==> src/rtl/mem_ctrl_pkg.sv <==
// mem_ctrl_pkg
//   Shared types and constants for the data-memory strobe controller:
//   FSM state encoding, default phase timing and access-type codes.
//   Also provides max3(), used to size the phase counter.
package mem_ctrl_pkg;

   typedef enum logic [1:0] {
      IDLE   = 2'd0,
      SETUP  = 2'd1,
      STROBE = 2'd2,
      HOLD   = 2'd3
   } state_e;

   localparam int unsigned DEF_SETUP_CYCLES  = 1;
   localparam int unsigned DEF_STROBE_CYCLES = 2;
   localparam int unsigned DEF_HOLD_CYCLES   = 1;

   localparam logic ACC_READ  = 1'b0;
   localparam logic ACC_WRITE = 1'b1;

   function automatic int unsigned max3(input int unsigned a,
                                        input int unsigned b,
                                        input int unsigned c);
      int unsigned m;
      m = a;
      if (b > m) m = b;
      if (c > m) m = c;
      return m;
   endfunction

endpackage

==> src/rtl/mem_phase_counter.sv <==
// mem_phase_counter
//   Loadable down-counter shared by all access phases. It saturates at
//   zero, and it holds its value when neither load nor dec is asserted.
// Ports:
//   clk, rst_n          clock / synchronous active-low reset
//   load, load_val      reload the counter (takes priority over dec)
//   dec                 count down by one
//   tc                  current count is zero (terminal count)
//   tc_next             count after this edge will be zero
module mem_phase_counter #(
   parameter int unsigned WIDTH = 2
) (
   input  logic             clk,
   input  logic             rst_n,
   input  logic             load,
   input  logic [WIDTH-1:0] load_val,
   input  logic             dec,
   output logic             tc,
   output logic             tc_next
);

   logic [WIDTH-1:0] count_q;
   logic [WIDTH-1:0] count_d;

   always_comb begin
      count_d = count_q;
      if (load) begin
         count_d = load_val;
      end else if (dec && (count_q != '0)) begin
         count_d = count_q - WIDTH'(1);
      end
   end

   always_ff @(posedge clk) begin
      if (!rst_n) begin
         count_q <= '0;
      end else begin
         count_q <= count_d;
      end
   end

   assign tc      = (count_q == '0);
   assign tc_next = (count_d == '0);

endmodule

==> src/rtl/mem_strobe_controller.sv <==
// mem_strobe_controller
//   Turns single-cycle load/store requests from the MEM stage into timed
//   memory strobes: SETUP (chip_select + address), STROBE (out_enable for
//   reads, wire_enable for writes), then HOLD (chip_select + address).
//   All outputs are registered. They are computed from the next state, so
//   each output changes on the same edge as the state transition.
//   Optional macro MEM_WAIT_STATE_EN adds input mem_wait. While mem_wait
//   is high in the final STROBE cycle, that cycle repeats.
// Ports:
//   clk, rst_n                       clock / synchronous active-low reset
//   req, req_we, req_addr, req_wdata request from MEM stage (taken when ready)
//   ready                            controller idle
//   done                             one-cycle pulse in the last HOLD cycle
//   rdata                            last captured read data
//   mem_addr, mem_wdata, mem_rdata   memory address / data buses
//   mem_wait                         (MEM_WAIT_STATE_EN only) extend STROBE
//   chip_select, out_enable, wire_enable  memory strobes
module mem_strobe_controller
   import mem_ctrl_pkg::*;
#(
   parameter int unsigned ADDR_WIDTH    = 32,
   parameter int unsigned DATA_WIDTH    = 32,
   parameter int unsigned SETUP_CYCLES  = DEF_SETUP_CYCLES,
   parameter int unsigned STROBE_CYCLES = DEF_STROBE_CYCLES,
   parameter int unsigned HOLD_CYCLES   = DEF_HOLD_CYCLES
) (
   input  logic                  clk,
   input  logic                  rst_n,
   input  logic                  req,
   input  logic                  req_we,
   input  logic [ADDR_WIDTH-1:0] req_addr,
   input  logic [DATA_WIDTH-1:0] req_wdata,
   output logic                  ready,
   output logic                  done,
   output logic [DATA_WIDTH-1:0] rdata,
   output logic [ADDR_WIDTH-1:0] mem_addr,
   output logic [DATA_WIDTH-1:0] mem_wdata,
   input  logic [DATA_WIDTH-1:0] mem_rdata,
`ifdef MEM_WAIT_STATE_EN
   input  logic                  mem_wait,
`endif
   output logic                  chip_select,
   output logic                  out_enable,
   output logic                  wire_enable
);

   localparam int unsigned CNT_W = $clog2(max3(SETUP_CYCLES, STROBE_CYCLES, HOLD_CYCLES) + 1);

   localparam logic [CNT_W-1:0] SETUP_LOAD  = CNT_W'(SETUP_CYCLES - 1);
   localparam logic [CNT_W-1:0] STROBE_LOAD = CNT_W'(STROBE_CYCLES - 1);
   localparam logic [CNT_W-1:0] HOLD_LOAD   = CNT_W'(HOLD_CYCLES - 1);

   state_e                state_q, state_d;
   logic                  acc_we_q, acc_we_d;
   logic [ADDR_WIDTH-1:0] mem_addr_q, mem_addr_d;
   logic [DATA_WIDTH-1:0] mem_wdata_q, mem_wdata_d;
   logic [DATA_WIDTH-1:0] rdata_q, rdata_d;
   logic                  ready_q, ready_d;
   logic                  done_q, done_d;
   logic                  cs_q, cs_d;
   logic                  oe_q, oe_d;
   logic                  we_q, we_d;

   logic                  cnt_load;
   logic [CNT_W-1:0]      cnt_load_val;
   logic                  cnt_dec;
   logic                  cnt_tc;
   logic                  cnt_tc_next;
   logic                  strobe_release;

`ifdef MEM_WAIT_STATE_EN
   assign strobe_release = ~mem_wait;
`else
   assign strobe_release = 1'b1;
`endif

   mem_phase_counter #(
      .WIDTH (CNT_W)
   ) u_phase_counter (
      .clk      (clk),
      .rst_n    (rst_n),
      .load     (cnt_load),
      .load_val (cnt_load_val),
      .dec      (cnt_dec),
      .tc       (cnt_tc),
      .tc_next  (cnt_tc_next)
   );

   always_comb begin
      state_d      = state_q;
      acc_we_d     = acc_we_q;
      mem_addr_d   = mem_addr_q;
      mem_wdata_d  = mem_wdata_q;
      rdata_d      = rdata_q;
      cnt_load     = 1'b0;
      cnt_load_val = '0;
      cnt_dec      = 1'b0;

      case (state_q)
         IDLE: begin
            if (req) begin
               state_d      = SETUP;
               acc_we_d     = req_we;
               mem_addr_d   = req_addr;
               mem_wdata_d  = req_wdata;
               cnt_load     = 1'b1;
               cnt_load_val = SETUP_LOAD;
            end
         end
         SETUP: begin
            if (cnt_tc) begin
               state_d      = STROBE;
               cnt_load     = 1'b1;
               cnt_load_val = STROBE_LOAD;
            end else begin
               cnt_dec = 1'b1;
            end
         end
         STROBE: begin
            // A wait request in the last strobe cycle repeats that cycle.
            // The counter stays at zero until the memory releases it.
            if (cnt_tc) begin
               if (strobe_release) begin
                  state_d      = HOLD;
                  cnt_load     = 1'b1;
                  cnt_load_val = HOLD_LOAD;
                  if (acc_we_q == ACC_READ) begin
                     rdata_d = mem_rdata;
                  end
               end
            end else begin
               cnt_dec = 1'b1;
            end
         end
         HOLD: begin
            if (cnt_tc) begin
               state_d = IDLE;
            end else begin
               cnt_dec = 1'b1;
            end
         end
         default: state_d = IDLE;
      endcase

      // Outputs are derived from the next state so that they register in step with it.
      ready_d = (state_d == IDLE);
      cs_d    = (state_d != IDLE);
      oe_d    = (state_d == STROBE) && (acc_we_d == ACC_READ);
      we_d    = (state_d == STROBE) && (acc_we_d == ACC_WRITE);
      done_d  = (state_d == HOLD) && cnt_tc_next;
   end

   always_ff @(posedge clk) begin
      if (!rst_n) begin
         state_q     <= IDLE;
         acc_we_q    <= ACC_READ;
         mem_addr_q  <= '0;
         mem_wdata_q <= '0;
         rdata_q     <= '0;
         ready_q     <= 1'b1;
         done_q      <= 1'b0;
         cs_q        <= 1'b0;
         oe_q        <= 1'b0;
         we_q        <= 1'b0;
      end else begin
         state_q     <= state_d;
         acc_we_q    <= acc_we_d;
         mem_addr_q  <= mem_addr_d;
         mem_wdata_q <= mem_wdata_d;
         rdata_q     <= rdata_d;
         ready_q     <= ready_d;
         done_q      <= done_d;
         cs_q        <= cs_d;
         oe_q        <= oe_d;
         we_q        <= we_d;
      end
   end

   assign ready       = ready_q;
   assign done        = done_q;
   assign rdata       = rdata_q;
   assign mem_addr    = mem_addr_q;
   assign mem_wdata   = mem_wdata_q;
   assign chip_select = cs_q;
   assign out_enable  = oe_q;
   assign wire_enable = we_q;

endmodule

==> config.mk <==
export PLATFORM = ihp-sg13g2
export DESIGN_NAME = mem_strobe_controller
export DESIGN_NICKNAME = d
export VERILOG_FILES = /design/src/rtl/mem_ctrl_pkg.sv /design/src/rtl/mem_phase_counter.sv /design/src/rtl/mem_strobe_controller.sv
export SDC_FILE = /design/constraint.sdc
export NUM_CORES = 1
export LEC_CHECK = 0
export ABC_AREA = 1
export BUFFER_PORTS_ARGS = -buffer_cell sg13g2_buf_2
export CAP_MARGIN = 30
export CORE_MARGIN = 24
export CORE_UTILIZATION = 45
export DETAILED_ROUTE_END_ITERATION = 8
export GPL_TIMING_DRIVEN = 0
export PLACE_DENSITY = 0.72
export SYNTH_ARGS = -nofsm -noshare
export SYNTH_HDL_FRONTEND = slang
export SYNTH_SLANG_ARGS = --single-unit
==> constraint.sdc <==
create_clock -name clk -period 1.6 [get_ports clk]
set_clock_uncertainty 0.1 [all_clocks]
set_input_delay 0 -clock clk [delete_from_list [all_inputs] [get_ports clk]]
set_output_delay 0 -clock clk [all_outputs]
set_load 0.005 [all_outputs]
; ---- After elaboration in Yosys (flattened, before gate mapping)
; Cells that the tools add are included.
[word_totals]
register_bits = 106
output_inout_bits = 101
inputBits = 100
word_cells = 49
[op_classes]
eq_ne = 5
bitwise_logic = 2
n_reduce_logical = 14
addsub = 1
mux = 16
[ops]
columns = operator, n
row1 = $mux W2, 6
row2 = $eq A2 B2 Y1 const B, 4
row3 = $logic_not A2 Y1, 4
row4 = $mux W1, 8
row5 = $pmux W2 S4, 1
row6 = $logic_and A1 B1 Y1, 4
row7 = $reduce_bool A2 Y1, 2
row8 = $reduce_and A3 Y1, 1
row9 = $reduce_or A3 Y1, 1
row10 = $eq A2 B1 Y1 const B, 1
row11 = $not A1 Y1, 2
row12 = $pmux W1 S2, 1
row13 = $reduce_and A2 Y1, 1
row14 = $reduce_or A2 Y1, 1
row15 = $sub A2 B1 Y2 const B, 1

; ---- Logic depth before layout (Yosys ltp)
; Gate-level depths: netlist of the first run.
[depth]
word_depth = 8
depth_mapped = 8
depth_no_buf = 7

; ---- By module
; From an unflattened synthesis of the first run, not the netlist that was laid out.
[unflattened]
hier_cells = 551
area_unflattened_um2 = 8886.9
[by_module_without_submodules]
columns = mod, area_per_inst_um2, cells_per_inst, n_inst, seq_area_each_um2
row1 = mem_strobe_controller, 8632.9, 531, 1, 5094.8
row2 = mem_phase_counter, 254.0, 20, 1, 98.0

; ---- Worst setup path before layout of the first run
; OpenSTA, ideal clock, no wires.
[synth_path]
path_kind = reg-to-reg
from = register state_q[0]
to = register mem_wdata_q[10], in the netlist mem_wdata[10]
period_less_slack_ps = 944
path_stages_with_launch = 8
t_required_ps = 1378
path_buffers = 3
setup_ps = 122
arrival_time_ps = 721
setup_slack_ps = 656
cell_sequence = dfrbpq_1 nor2_2 nand2_1 buf_4 buf_8 buf_8 o21ai_1 a21oi_1
[synth_via]
elab_chain_len = 2
[synth_lines]
columns = item, line_no
row1 = start: declaration, mem_strobe_controller.sv:53  ; state_e state_q, state_d;
row2 = start signal: assignment, mem_strobe_controller.sv:166  ; state_q <= state_d;
row3 = $logic_not A2 Y1, mem_strobe_controller.sv:99  ; case (state_q)
row4 = $reduce_and A2 Y1 (no line), -
row5 = end signal: assignment, mem_strobe_controller.sv:169  ; mem_wdata_q <= mem_wdata_d;
row6 = end: declaration, mem_strobe_controller.sv:56  ; logic [DATA_WIDTH-1:0] mem_wdata_q, mem_wdata_d;
; Every way passes these cells.
; A chain may end at the register's enable or synchronous reset.

; ---- Worst setup path after layout of the first run
[layout_path]
from = register state_q[0]
to = register mem_addr_q[31], in the netlist mem_addr[31]
[layout_via]
elab_chain_len = 2
[layout_lines]
columns = item, line_no
row1 = $logic_not A2 Y1, mem_strobe_controller.sv:99
row2 = $reduce_and A2 Y1 (no line), -
row3 = end signal: assignment, mem_strobe_controller.sv:168  ; mem_addr_q <= mem_addr_d;
row4 = end: declaration, mem_strobe_controller.sv:55  ; logic [ADDR_WIDTH-1:0] mem_addr_q, mem_addr_d;
; Every way passes these cells.

==> reports/results.tsv, run 1 <==
stage	metric	value	unit
power	p_int	5.32	mW
logic_synthesis	ys_ff_latch	106	
floorplanning	die_area	0.0347	sq mm
floorplanning	coreArea	0.0183	sq mm
timing	slew-limit-headroom	0.897	
route	drtPass1Iterations	4	
route	vias_per_cell	4.96	
floorplanning	rows	35	
power	seq_power_share	0.614	
outcome	outcome	finished, violations left	
timing	maxSlewViolCount	0	
floorplanning	die_x	186	microns
power	power_frac_clock	0.212	
worst_setup_path	cp-start-kind	flop	
timing	timing.final.crit_period	1.48	ns
worst_setup_path	critPathLaunch	state_q[0]$_SDFF_PN0_	
layout	syn2layout_area_growth	58.5	%
power	peakVddDrop	0.0109	V
logic_synthesis	ys_seq_area_frac	0.604	
logic_synthesis	avgSynthCellArea	17.6	sq um
worst_setup_path	r2r_slack	0.12	ns
timing	finalCritPeriodShare	0.924	
timing	fin_setup_tns	0	ns
timing	setup_viol	0	
power	comb_power_share	0.175	
logic_synthesis	ys_warn_count	1	
grt	grt_pass1_vias	4861	
worst_hold_path	hp-class	in -> reg	
layout	nNetsFinal	1053	
logic_synthesis	yosysMostFrequentCell	dfrbpq_1	
worst_hold_path	hold_start	req_wdata[19]	
logic_synthesis	synth_cells	489	
power	p_leak	410	nW
logic_synthesis	synth.area.top_cells	dfrbpq_1 (60%), a21oi_1 (7.0%), o21ai_1 (6.7%)	
grt	grt_pass1_wl	36.1	mm
worst_setup_path	crit_path_end_kind	flop	
worst_hold_path	hold_path_end	mem_wdata[19]$_SDFFE_PN0P_	
layout	final_cell_area	0.0136	sq mm
clocking	cts_tree	built	
floorplanning	dieHeight	186	microns
placement	finalWeightedCongestion	0.575	
route	post_drt_wl_per_cell	25.7	microns
route	drtIter0Drc	341	
floorplanning	nWellTaps	0	
worst_hold_path	whs_path_depth	4	
worst_setup_path	r2r_start	state_q[0]$_SDFF_PN0_	
logic_synthesis	synth_common_cells	dfrbpq_1 (106), nor2_1 (74), inv_1 (73), a21oi_1 (66), o21ai_1 (64)	
outcome	violations	max-fanout violations	
power	powerDensity	486	mW/mm^2
worst_setup_path	required	1.72	ns
worst_setup_path	rr_endpoint	mem_addr[31]$_SDFFE_PN0P_	
timing	fmax	676	MHz
clocking	htree_levels	4	
clocking	cts_setup_buffers	0	
logic_synthesis	netlist.area_leader.share	0.604	
timing	drv_fanout	1	
logic_synthesis	syn-cell-area	0.00860	sq mm
timing	tightestPinTransition	0.259	ns
logic_synthesis	ys.flop_type	dfrbpq_1	
grt	antenna_found_initial	0	
logic_synthesis	synth_top_area_cell	dfrbpq_1	
worst_setup_path	path_class	reg -> reg	
grt	grt_overflow_total	0	
worst_setup_path	cp.arrival	1.59	ns
timing	hold_viol_final	0	
layout	drive_above_1_share	0.295	
route	vias	4748	
placement	placed_area	0.0114	sq mm
worst_setup_path	path_max_fanout	8	
clocking	clock_latency	0.33	ns
route	ant_nets	0	
floorplanning	initial_utilization	0.470	
timing	rsz0062_at_grt	no	
clocking	cts.sinks	106	
layout	n_antenna_cell	0	
worst_setup_path	ff2ff_path_depth	8	
run	drv_cap	0	
logic_synthesis	synth.distinct_cells	19	
route	drc_errors	0	
power	power_switching	1.30	mW
power	switching_share	0.196	
clocking	root_buffer	buf_4	
grt	grt_usage	0.0947	
placement	io_buffers	199	
clocking	numCtsBuffers	17	
floorplanning	ioPinCount	201	
placement	dp_hpwl	17.8	mm
grt	grt_max_degree	17	
clocking	path_clk_slew	0.04	ns
route	wirelength	24.6	mm
clocking	clockBufferDepth	2	
layout	n_fill_cell	775	
-- metrics by stage --
| stage | setup WS, ns | power [mW] | hold WS, ns | utilization | cells |
|---|---|---|---|---|---|
| after floorplan | 0.656 | 4.56 | 0.0229 | - | 594 |
| after global placement | 0.544 | 4.97 | 0.0943 | 0.611 | 793 |
| after detailed placement | 0.0159 | 5.05 | 0.0972 | 0.623 | 823 |
| after CTS | 0.0279 | 6.64 | 0.120 | 0.745 | 957 |
| after global routing | 0.0123 | 6.88 | 0.114 | 0.746 | 957 |
| final | 0.122 | 6.62 | 0.136 | 0.746 | 957 |
-- cells by family (layout without fill, tap and decap cells) --
group                  Yosys count  in the layout  share of synthesized area
AND/OR/NAND/NOR                143            143                      0.156
other                            1            106                   0.000844
buffers and inverters          109            472                      0.102
AO/OA/AOI/OAI                  130            130                      0.137
flip-flops                     106            106                      0.604
-- metal layers --
metal	global-route usage	wire, microns	up-vias
Metal2	0.259	14100	2170
Metal1	-	-	2473
Metal5	0	3	-
Metal3	0.133	9900	103
Metal4	0.00196	609	2
-- registers in the layout (all words and copies together) (netlist names) --
| name | flops |
|---|---|
| acc_we_q | 1 |
| chip_select | 1 |
| done | 1 |
| mem_addr | 32 |
| mem_wdata | 32 |
| out_enable | 1 |
| rdata | 32 |
| ready | 1 |
| state_q | 2 |
| u_phase_counter.count_q | 2 |
| wire_enable | 1 |
-- power groups by stage --
stage	clock, mW	sequential [mW]	combinational (mW)
floorplan	0	4.09	0.465
global placement	0	4.09	0.888
detailed placement	0	4.10	0.952
CTS	1.45	4.06	1.14
global route	1.53	4.08	1.27
finish	1.40	4.06	1.16
-- critical path: stages, from the launching register on --
cell	delay, ns
dfrbpq_2	0.22
nor2_2	0.10
nand2_1	0.07
buf_4	0.11
buf_2	0.09
buf_2	0.13
o21ai_1	0.11
dlygate4sd3_1	0.40
a21oi_1	0.04
-- worst max path at each step --
| stage | cells past startpoint | endpoint | slack, ns |
|---|---|---|---|
| 3_5_place_dp | 9 | mem_wdata[18]$_SDFFE_PN0P_ | 0.02 |
| 4_1_cts | 8 | mem_wdata[26]$_SDFFE_PN0P_ | 0.03 |
| 5_1_grt | 8 | mem_addr[31]$_SDFFE_PN0P_ | 0.01 |
| 3_3_place_gp | 7 | mem_wdata[1]$_SDFFE_PN0P_ | 0.54 |
| 6_report | 8 | mem_addr[31]$_SDFFE_PN0P_ | 0.12 |
| 2_1_floorplan | 7 | mem_wdata[10]$_SDFFE_PN0P_ | 0.66 |
-- cell usage in the layout, fill, tap and decap left out --
master,count
nor2_1,74
a21oi_1,66
nor3_2,30
o21ai_1,64
buf_2,208
dfrbpq_1,105
inv_2,2
buf_4,14
buf_8,23
nor2b_1,1
nand2b_1,1
nand3_1,8
inv_4,1
dlygate4sd3_1,111
nand2_1,23
inv_1,79
dfrbpq_2,1
nor2_2,3
buf_1,34
tiehi,106
nor3_1,3
-- repair_timing --
item,4_1_cts,5_1_grt
resized for setup,1,4
hold buffers,111,0
endpoints found under the setup margin,1,7
endpoints found under the hold margin,102,0
-- cell type report --
type,instances,area [sq um],area share
multi-input cells,273,2520,0.185
clock buffers,17,392,0.0287
clock inverters,6,32.7,0.00240
flip-flops and latches,106,5190,0.381
repair buffers,340,3840,0.282
plain buffers,33,457,0.0335
tie cells,106,769,0.0564
inverters,76,423,0.0310
No activity file was read; power rests on OpenSTA's default activity.
==> run 2: changes to the inputs <==
- CELL_PAD_IN_SITES_DETAIL_PLACEMENT: not set -> 1
- CELL_PAD_IN_SITES_GLOBAL_PLACEMENT: not set -> 1
- CORE_UTILIZATION: 45 -> 42
- PLACE_DENSITY: 0.72 -> 0.85
==> reports/results.tsv, run 2 (synthesis gave the netlist of run 1 again) <==
stage	metric	value	unit	change
layout	multi_input_area	0.00252	sq mm	unchanged
floorplanning	die_area	0.0365	sq mm	was 0.0347 sq mm
floorplanning	die_x	191	microns	was 186 microns
worst_setup_path	cp.arrival	1.56	ns	was 1.59 ns
timing	drv_fanout	1		unchanged
layout	final_common_cell	buf_2		unchanged
layout	syn2layout_area_growth	62.2	%	was 58.5%
route	drtPass1Iterations	5		was 4
grt	use_metal3	0.147		was 0.133
floorplanning	nWellTaps	0		unchanged
floorplanning	initial_utilization	0.430		was 0.470
grt	use_metal2	0.335		was 0.259
grt	grt_overflow_total	0		unchanged
run	drv_cap	0		unchanged
grt	grt_max_degree	17		unchanged
placement	io_buffers	199		unchanged
worst_setup_path	path_max_fanout	8		unchanged
clocking	numCtsBuffers	17		unchanged
timing	rsz0062_at_grt	no		unchanged
route	drtIter0Drc	369		was 341
layout	n_fill_cell	1266		was 775
floorplanning	ioPinCount	201		unchanged
timing	timing.final.crit_period	1.49	ns	was 1.48 ns
timing	fmax	672	MHz	was 676 MHz
grt	metal4_usage	0.00896		was 0.00196
floorplanning	rows	37		was 35
worst_setup_path	crit_path_end_kind	flop		unchanged
route	ant_nets	0		unchanged
timing	setup_viol	0		unchanged
placement	dp_cells	823		unchanged
worst_setup_path	path_class	reg -> reg		unchanged
timing	finalCritPeriodShare	0.930		was 0.924
power	powerDensity	548	mW/mm^2	was 486 mW/mm^2
timing	holdWs	0.181	ns	was 0.136 ns
clocking	cts.sinks	106		unchanged
clocking	htree_levels	4		unchanged
placement	pre_cts_ws	-0.0168	ns	was 0.0159 ns
layout	nNetsFinal	1052		was 1053
grt	grt-busiest-layer	Metal2		unchanged
placement	dp_hpwl	19.7	mm	was 17.8 mm
timing	hold_viol_final	0		unchanged
timing	slew-limit-headroom	0.889		was 0.897
power	p_leak	390	nW	was 410 nW
layout	n_antenna_cell	0		unchanged
clocking	clock_latency	0.29	ns	was 0.33 ns
route	wirelength	32.0	mm	was 24.6 mm
clocking	cts_tree	built		unchanged
route	vias_per_cell	5.44		was 4.96
route	vias	5199		was 4748
floorplanning	coreArea	0.0200	sq mm	was 0.0183 sq mm
worst_setup_path	required	1.68	ns	was 1.72 ns
timing	maxSlewViolCount	0		unchanged
worst_setup_path	r2r_slack	0.11	ns	was 0.12 ns
power	peakVddDrop	0.0170	V	was 0.0109 V
layout	final_cells	956		was 957
timing	tightestPinTransition	0.279	ns	was 0.259 ns
layout	final_cell_area	0.0140	sq mm	was 0.0136 sq mm
worst_setup_path	cp-start-kind	flop		unchanged
layout	drive_above_1_share	0.297		was 0.295
route	post_drt_wl_per_cell	33.4	microns	was 25.7 microns
grt	grt_pass1_vias	5357		was 4861
layout	final_cell_mix	buf_2 (208), dlygate4sd3_1 (107), tiehi (106)		was buf_2 (208), dlygate4sd3_1 (111), tiehi (106)
grt	grt_pass1_wl	46.1	mm	was 36.1 mm
layout	regArea	0.00520	sq mm	was 0.00519 sq mm
clocking	path_clk_slew	0.03	ns	was 0.04 ns
route	drc_errors	0		unchanged
timing	fin_ws	0.112	ns	was 0.122 ns
grt	grt_usage	0.117		was 0.0947
outcome	violations	max-fanout violations		unchanged
grt	antenna_found_initial	0		unchanged
worst_hold_path	hp-class	in -> reg		unchanged
floorplanning	dieHeight	191	microns	was 186 microns
clocking	root_buffer	buf_8		was buf_4
placement	finalWeightedCongestion	0.594		was 0.575
outcome	outcome	finished, violations left		unchanged
clocking	clockBufferDepth	2		unchanged
placement	placed_area	0.0114	sq mm	unchanged
==> run 2: cell types whose count changed in the layout (fill, tap and decap cells not counted) <==
cell           before  now
buf_1              34   36
buf_16              0   16
buf_8              23    8
dfrbpq_1          105  104
dfrbpq_2            1    2
dlygate4sd3_1     111  107
==> run 2: timing repair <==
action | 4_1_cts | 5_1_grt
pin swaps | 0 | 1
endpoints found under the setup margin | 12 | 31
endpoints found under the hold margin | 101 | 0
setup buffers | 0 | 3
hold buffers | 107 | 0
resized for setup | 1 | 7
==> run 2: stage by stage <==
step,utilization,TNS (ns),total power [mW]
final,0.698,0,7.65
after global routing,0.698,0,7.90
after CTS,0.696,0,7.55
after detailed placement,0.569,-0.0201,5.08
after global placement,0.558,0,4.98
after floorplan,-,0,4.56
==> run 2: path summary, 6_finish.rpt <==
check / cells after the start / endpoint / startpoint
setup / recovery: 8 / mem_addr[18]$_SDFFE_PN0P_ / state_q[0]$_SDFF_PN0_
hold / removal: 4 / mem_wdata[17]$_SDFFE_PN0P_ / req_wdata[17]
setup reg to reg: 8 / mem_addr[18]$_SDFFE_PN0P_ / state_q[0]$_SDFF_PN0_
hold reg to reg: 2 / mem_wdata[18]$_SDFFE_PN0P_ / mem_wdata[18]$_SDFFE_PN0P_
==> run 2: metal layers <==
metal,routed length [microns],part of all wire,vias up
Metal2,18900,0.59,2533
Metal1,-,-,2483
Metal4,1600,0.050,0
Metal5,0,0,-
Metal3,11400,0.36,183
==> run 2: critical path, cell delays in order (launching register included) <==
cell,delay [ns]
dfrbpq_2,0.21
nor2_2,0.07
nand2_1,0.06
buf_4,0.10
buf_2,0.10
buf_2,0.14
o21ai_1,0.14
a21oi_1,0.06
dlygate4sd3_1,0.39
==> run 2: area by class of cell <==
cell class                      count  area share
Clock buffer                       17      0.0537
Clock inverter                      6     0.00234
Timing Repair Buffer              339       0.273
Buffer                             33      0.0328
Multi-Input combinational cell    273       0.181
Sequential cell                   106       0.372
Tie cell                          106      0.0551
Inverter                           76      0.0303
==> run 2: power breakdown <==
group / switching, mW / total, mW / internal (mW)
Sequential: 0.111 / 4.09 / 3.97
Clock: 0.819 / 2.33 / 1.51
Combinational: 0.652 / 1.24 / 0.590
Total: 1.58 / 7.65 / 6.07
==> run 3: changes to the inputs <==
- CORE_UTILIZATION: 42 -> 40
- PLACE_DENSITY: 0.85 -> 0.81
==> reports/results.tsv, run 3 (synthesis gave the netlist of run 1 again) <==
stage	metric	value	unit	change
worst_setup_path	crit_path_end_kind	flop		unchanged
route	wirelength	30.3	mm	was 32.0 mm
grt	grt_pass1_vias	5468		was 5357
layout	regArea	0.00519	sq mm	was 0.00520 sq mm
placement	dp_cells	823		unchanged
layout	final_common_cell	buf_2		unchanged
route	drtIter0Drc	317		was 369
floorplanning	dieHeight	195	microns	was 191 microns
run	drv_cap	0		unchanged
worst_setup_path	required	1.67	ns	was 1.68 ns
layout	multi_input_area	0.00253	sq mm	was 0.00252 sq mm
worst_setup_path	cp.arrival	1.57	ns	was 1.56 ns
worst_setup_path	path_delay_family	buffers and inverters		unchanged
grt	grt-busiest-layer	Metal2		unchanged
route	drtPass1Iterations	4		was 5
worst_setup_path	cp.depth	8		unchanged
placement	io_buffers	199		unchanged
timing	rsz0062_at_grt	no		unchanged
worst_setup_path	critPathSlowestCell	dlygate4sd3_1		unchanged
timing	fmax	663	MHz	was 672 MHz
worst_setup_path	cpPeakStageDelay	0.40	ns	was 0.39 ns
timing	finalCritPeriodShare	0.943		was 0.930
worst_hold_path	hp-class	in -> reg		unchanged
floorplanning	rows	38		was 37
grt	grt_max_degree	17		unchanged
grt	use_metal3	0.140		was 0.147
placement	dp_hpwl	19.3	mm	was 19.7 mm
route	ant_nets	0		unchanged
clocking	htree_levels	4		unchanged
worst_setup_path	cp_cell_sequence	nor2_2 -> nand2_1 -> buf_4 -> buf_2 -> buf_4 -> o21ai_1 -> dlygate4sd3_1 -> a21oi_1		was nor2_2 -> nand2_1 -> buf_4 -> buf_2 -> buf_2 -> o21ai_1 -> a21oi_1 -> dlygate4sd3_1
floorplanning	coreArea	0.0210	sq mm	was 0.0200 sq mm
worst_setup_path	path_max_fanout	8		unchanged
worst_setup_path	critPathBufInv	4		unchanged
grt	grt_usage	0.105		was 0.117
timing	maxSlewViolCount	0		unchanged
layout	n_antenna_cell	0		unchanged
outcome	outcome	finished, violations left		unchanged
floorplanning	die_x	195	microns	was 191 microns
layout	drive_above_1_share	0.296		was 0.297
clocking	cts.sinks	106		unchanged
floorplanning	initial_utilization	0.409		was 0.430
worst_setup_path	ff2ff_path_depth	8		unchanged
layout	final_cells	956		unchanged
floorplanning	die_area	0.0379	sq mm	was 0.0365 sq mm
power	peakVddDrop	0.00911	V	was 0.0170 V
clocking	numCtsBuffers	17		unchanged
worst_setup_path	path_class	reg -> reg		unchanged
grt	grt_pass1_wl	44.3	mm	was 46.1 mm
timing	setup_viol	0		unchanged
clocking	cts_tree	built		unchanged
grt	metal4_usage	0.00436		was 0.00896
layout	utilization	0.665		was 0.698
clocking	clockBufferDepth	2		unchanged
outcome	violations	max-fanout violations		unchanged
power	p_leak	453	nW	was 390 nW
layout	nNetsFinal	1052		unchanged
floorplanning	ioPinCount	201		unchanged
placement	finalWeightedCongestion	0.584		was 0.594
timing	timing.final.crit_period	1.51	ns	was 1.49 ns
clocking	cts_setup_buffers	0		unchanged
timing	drv_fanout	1		unchanged
power	powerDensity	544	mW/mm^2	was 548 mW/mm^2
timing	tightestPinTransition	0.273	ns	was 0.279 ns
clocking	path_clk_slew	0.03	ns	about the same
timing	hold_viol_final	0		unchanged
route	vias_per_cell	5.31		was 5.44
route	drc_errors	0		unchanged
clocking	root_buffer	buf_8		unchanged
layout	n_fill_cell	1369		was 1266
grt	grt_overflow_total	0		unchanged
floorplanning	nWellTaps	0		unchanged
worst_hold_path	whs_path_depth	4		unchanged
timing	slew-limit-headroom	0.891		was 0.889
worst_setup_path	cp-start-kind	flop		unchanged
layout	final_cell_mix	buf_2 (206), dlygate4sd3_1 (109), tiehi (106)		was buf_2 (208), dlygate4sd3_1 (107), tiehi (106)
worst_setup_path	crit_top_cell	buf_4		was buf_2
grt	antenna_found_initial	0		unchanged
grt	use_metal2	0.293		was 0.335
route	vias	5072		was 5199
route	post_drt_wl_per_cell	31.7	microns	was 33.4 microns
clocking	clock_latency	0.29	ns	about the same
layout	syn2layout_area_growth	62.6	%	was 62.2%
## run 3: cell types whose count changed in the layout (fill, tap and decap cells not counted), sizes merged
cell | previous run | this run
dlygate4sd3 | 107 | 109
dlygate4sd2 | 0 | 1
buf | 282 | 279
## run 3: final cells by class
cell class	instances	share of cell area
buffer	33	0.0327
clock buffer	17	0.0536
clock inverter	6	0.00233
inverter	76	0.0302
multi-input combinational	273	0.181
sequential	106	0.371
tie	106	0.0550
timing repair buffer	339	0.274
## run 3: routing by layer
metal | vias up | routed length, microns
Metal3 | 169 | 11300
Metal5 | - | 2
Metal2 | 2430 | 17700
Metal1 | 2471 | -
Metal4 | 2 | 1290
## run 3: where the power goes
part | internal, mW | switching (mW) | total, mW
Clock | 1.51 | 0.805 | 2.31
Sequential | 3.97 | 0.112 | 4.09
Combinational | 0.592 | 0.624 | 1.22
Total | 6.07 | 1.54 | 7.61
## run 3: worst register-to-register path: stages (launching register included)
cell and delay [ns]:
dfrbpq_2 0.22, nor2_2 0.08, nand2_1 0.05, buf_4 0.12, buf_2 0.11, buf_4 0.14, o21ai_1 0.07, dlygate4sd3_1 0.40
a21oi_1 0.09
## run 3: timing repair
item,in CTS,in global routing
endpoints found under the hold margin,101,0
resized for setup,1,8
setup endpoints to repair,5,18
hold buffers,110,0
## run 3: worst paths after layout
kind	start	to	slack, ns
max	state_q[0]$_SDFF_PN0_	mem_wdata[31]$_SDFFE_PN0P_	0.09
min	req_wdata[17]	mem_wdata[17]$_SDFFE_PN0P_	0.18
max reg2reg	state_q[0]$_SDFF_PN0_	mem_wdata[31]$_SDFFE_PN0P_	0.09
min reg2reg	mem_wdata[10]$_SDFFE_PN0P_	mem_wdata[10]$_SDFFE_PN0P_	0.19
## run 3: metrics by stage
step | power (mW) | area (sq um) | hold slack [ns] | setup WS [ns] | TNS (ns)
final | 7.61 | 14000 | 0.181 | 0.0908 | 0
after global routing | 7.86 | 14000 | 0.165 | 0.00279 | 0
after CTS | 7.54 | 14000 | 0.158 | 0.0241 | 0
after detailed placement | 5.07 | 11400 | 0.105 | -0.00520 | -0.00520
after global placement | 4.98 | 11200 | 0.0911 | 0.535 | 0
after floorplan | 4.56 | 9370 | 0.0229 | 0.656 | 0
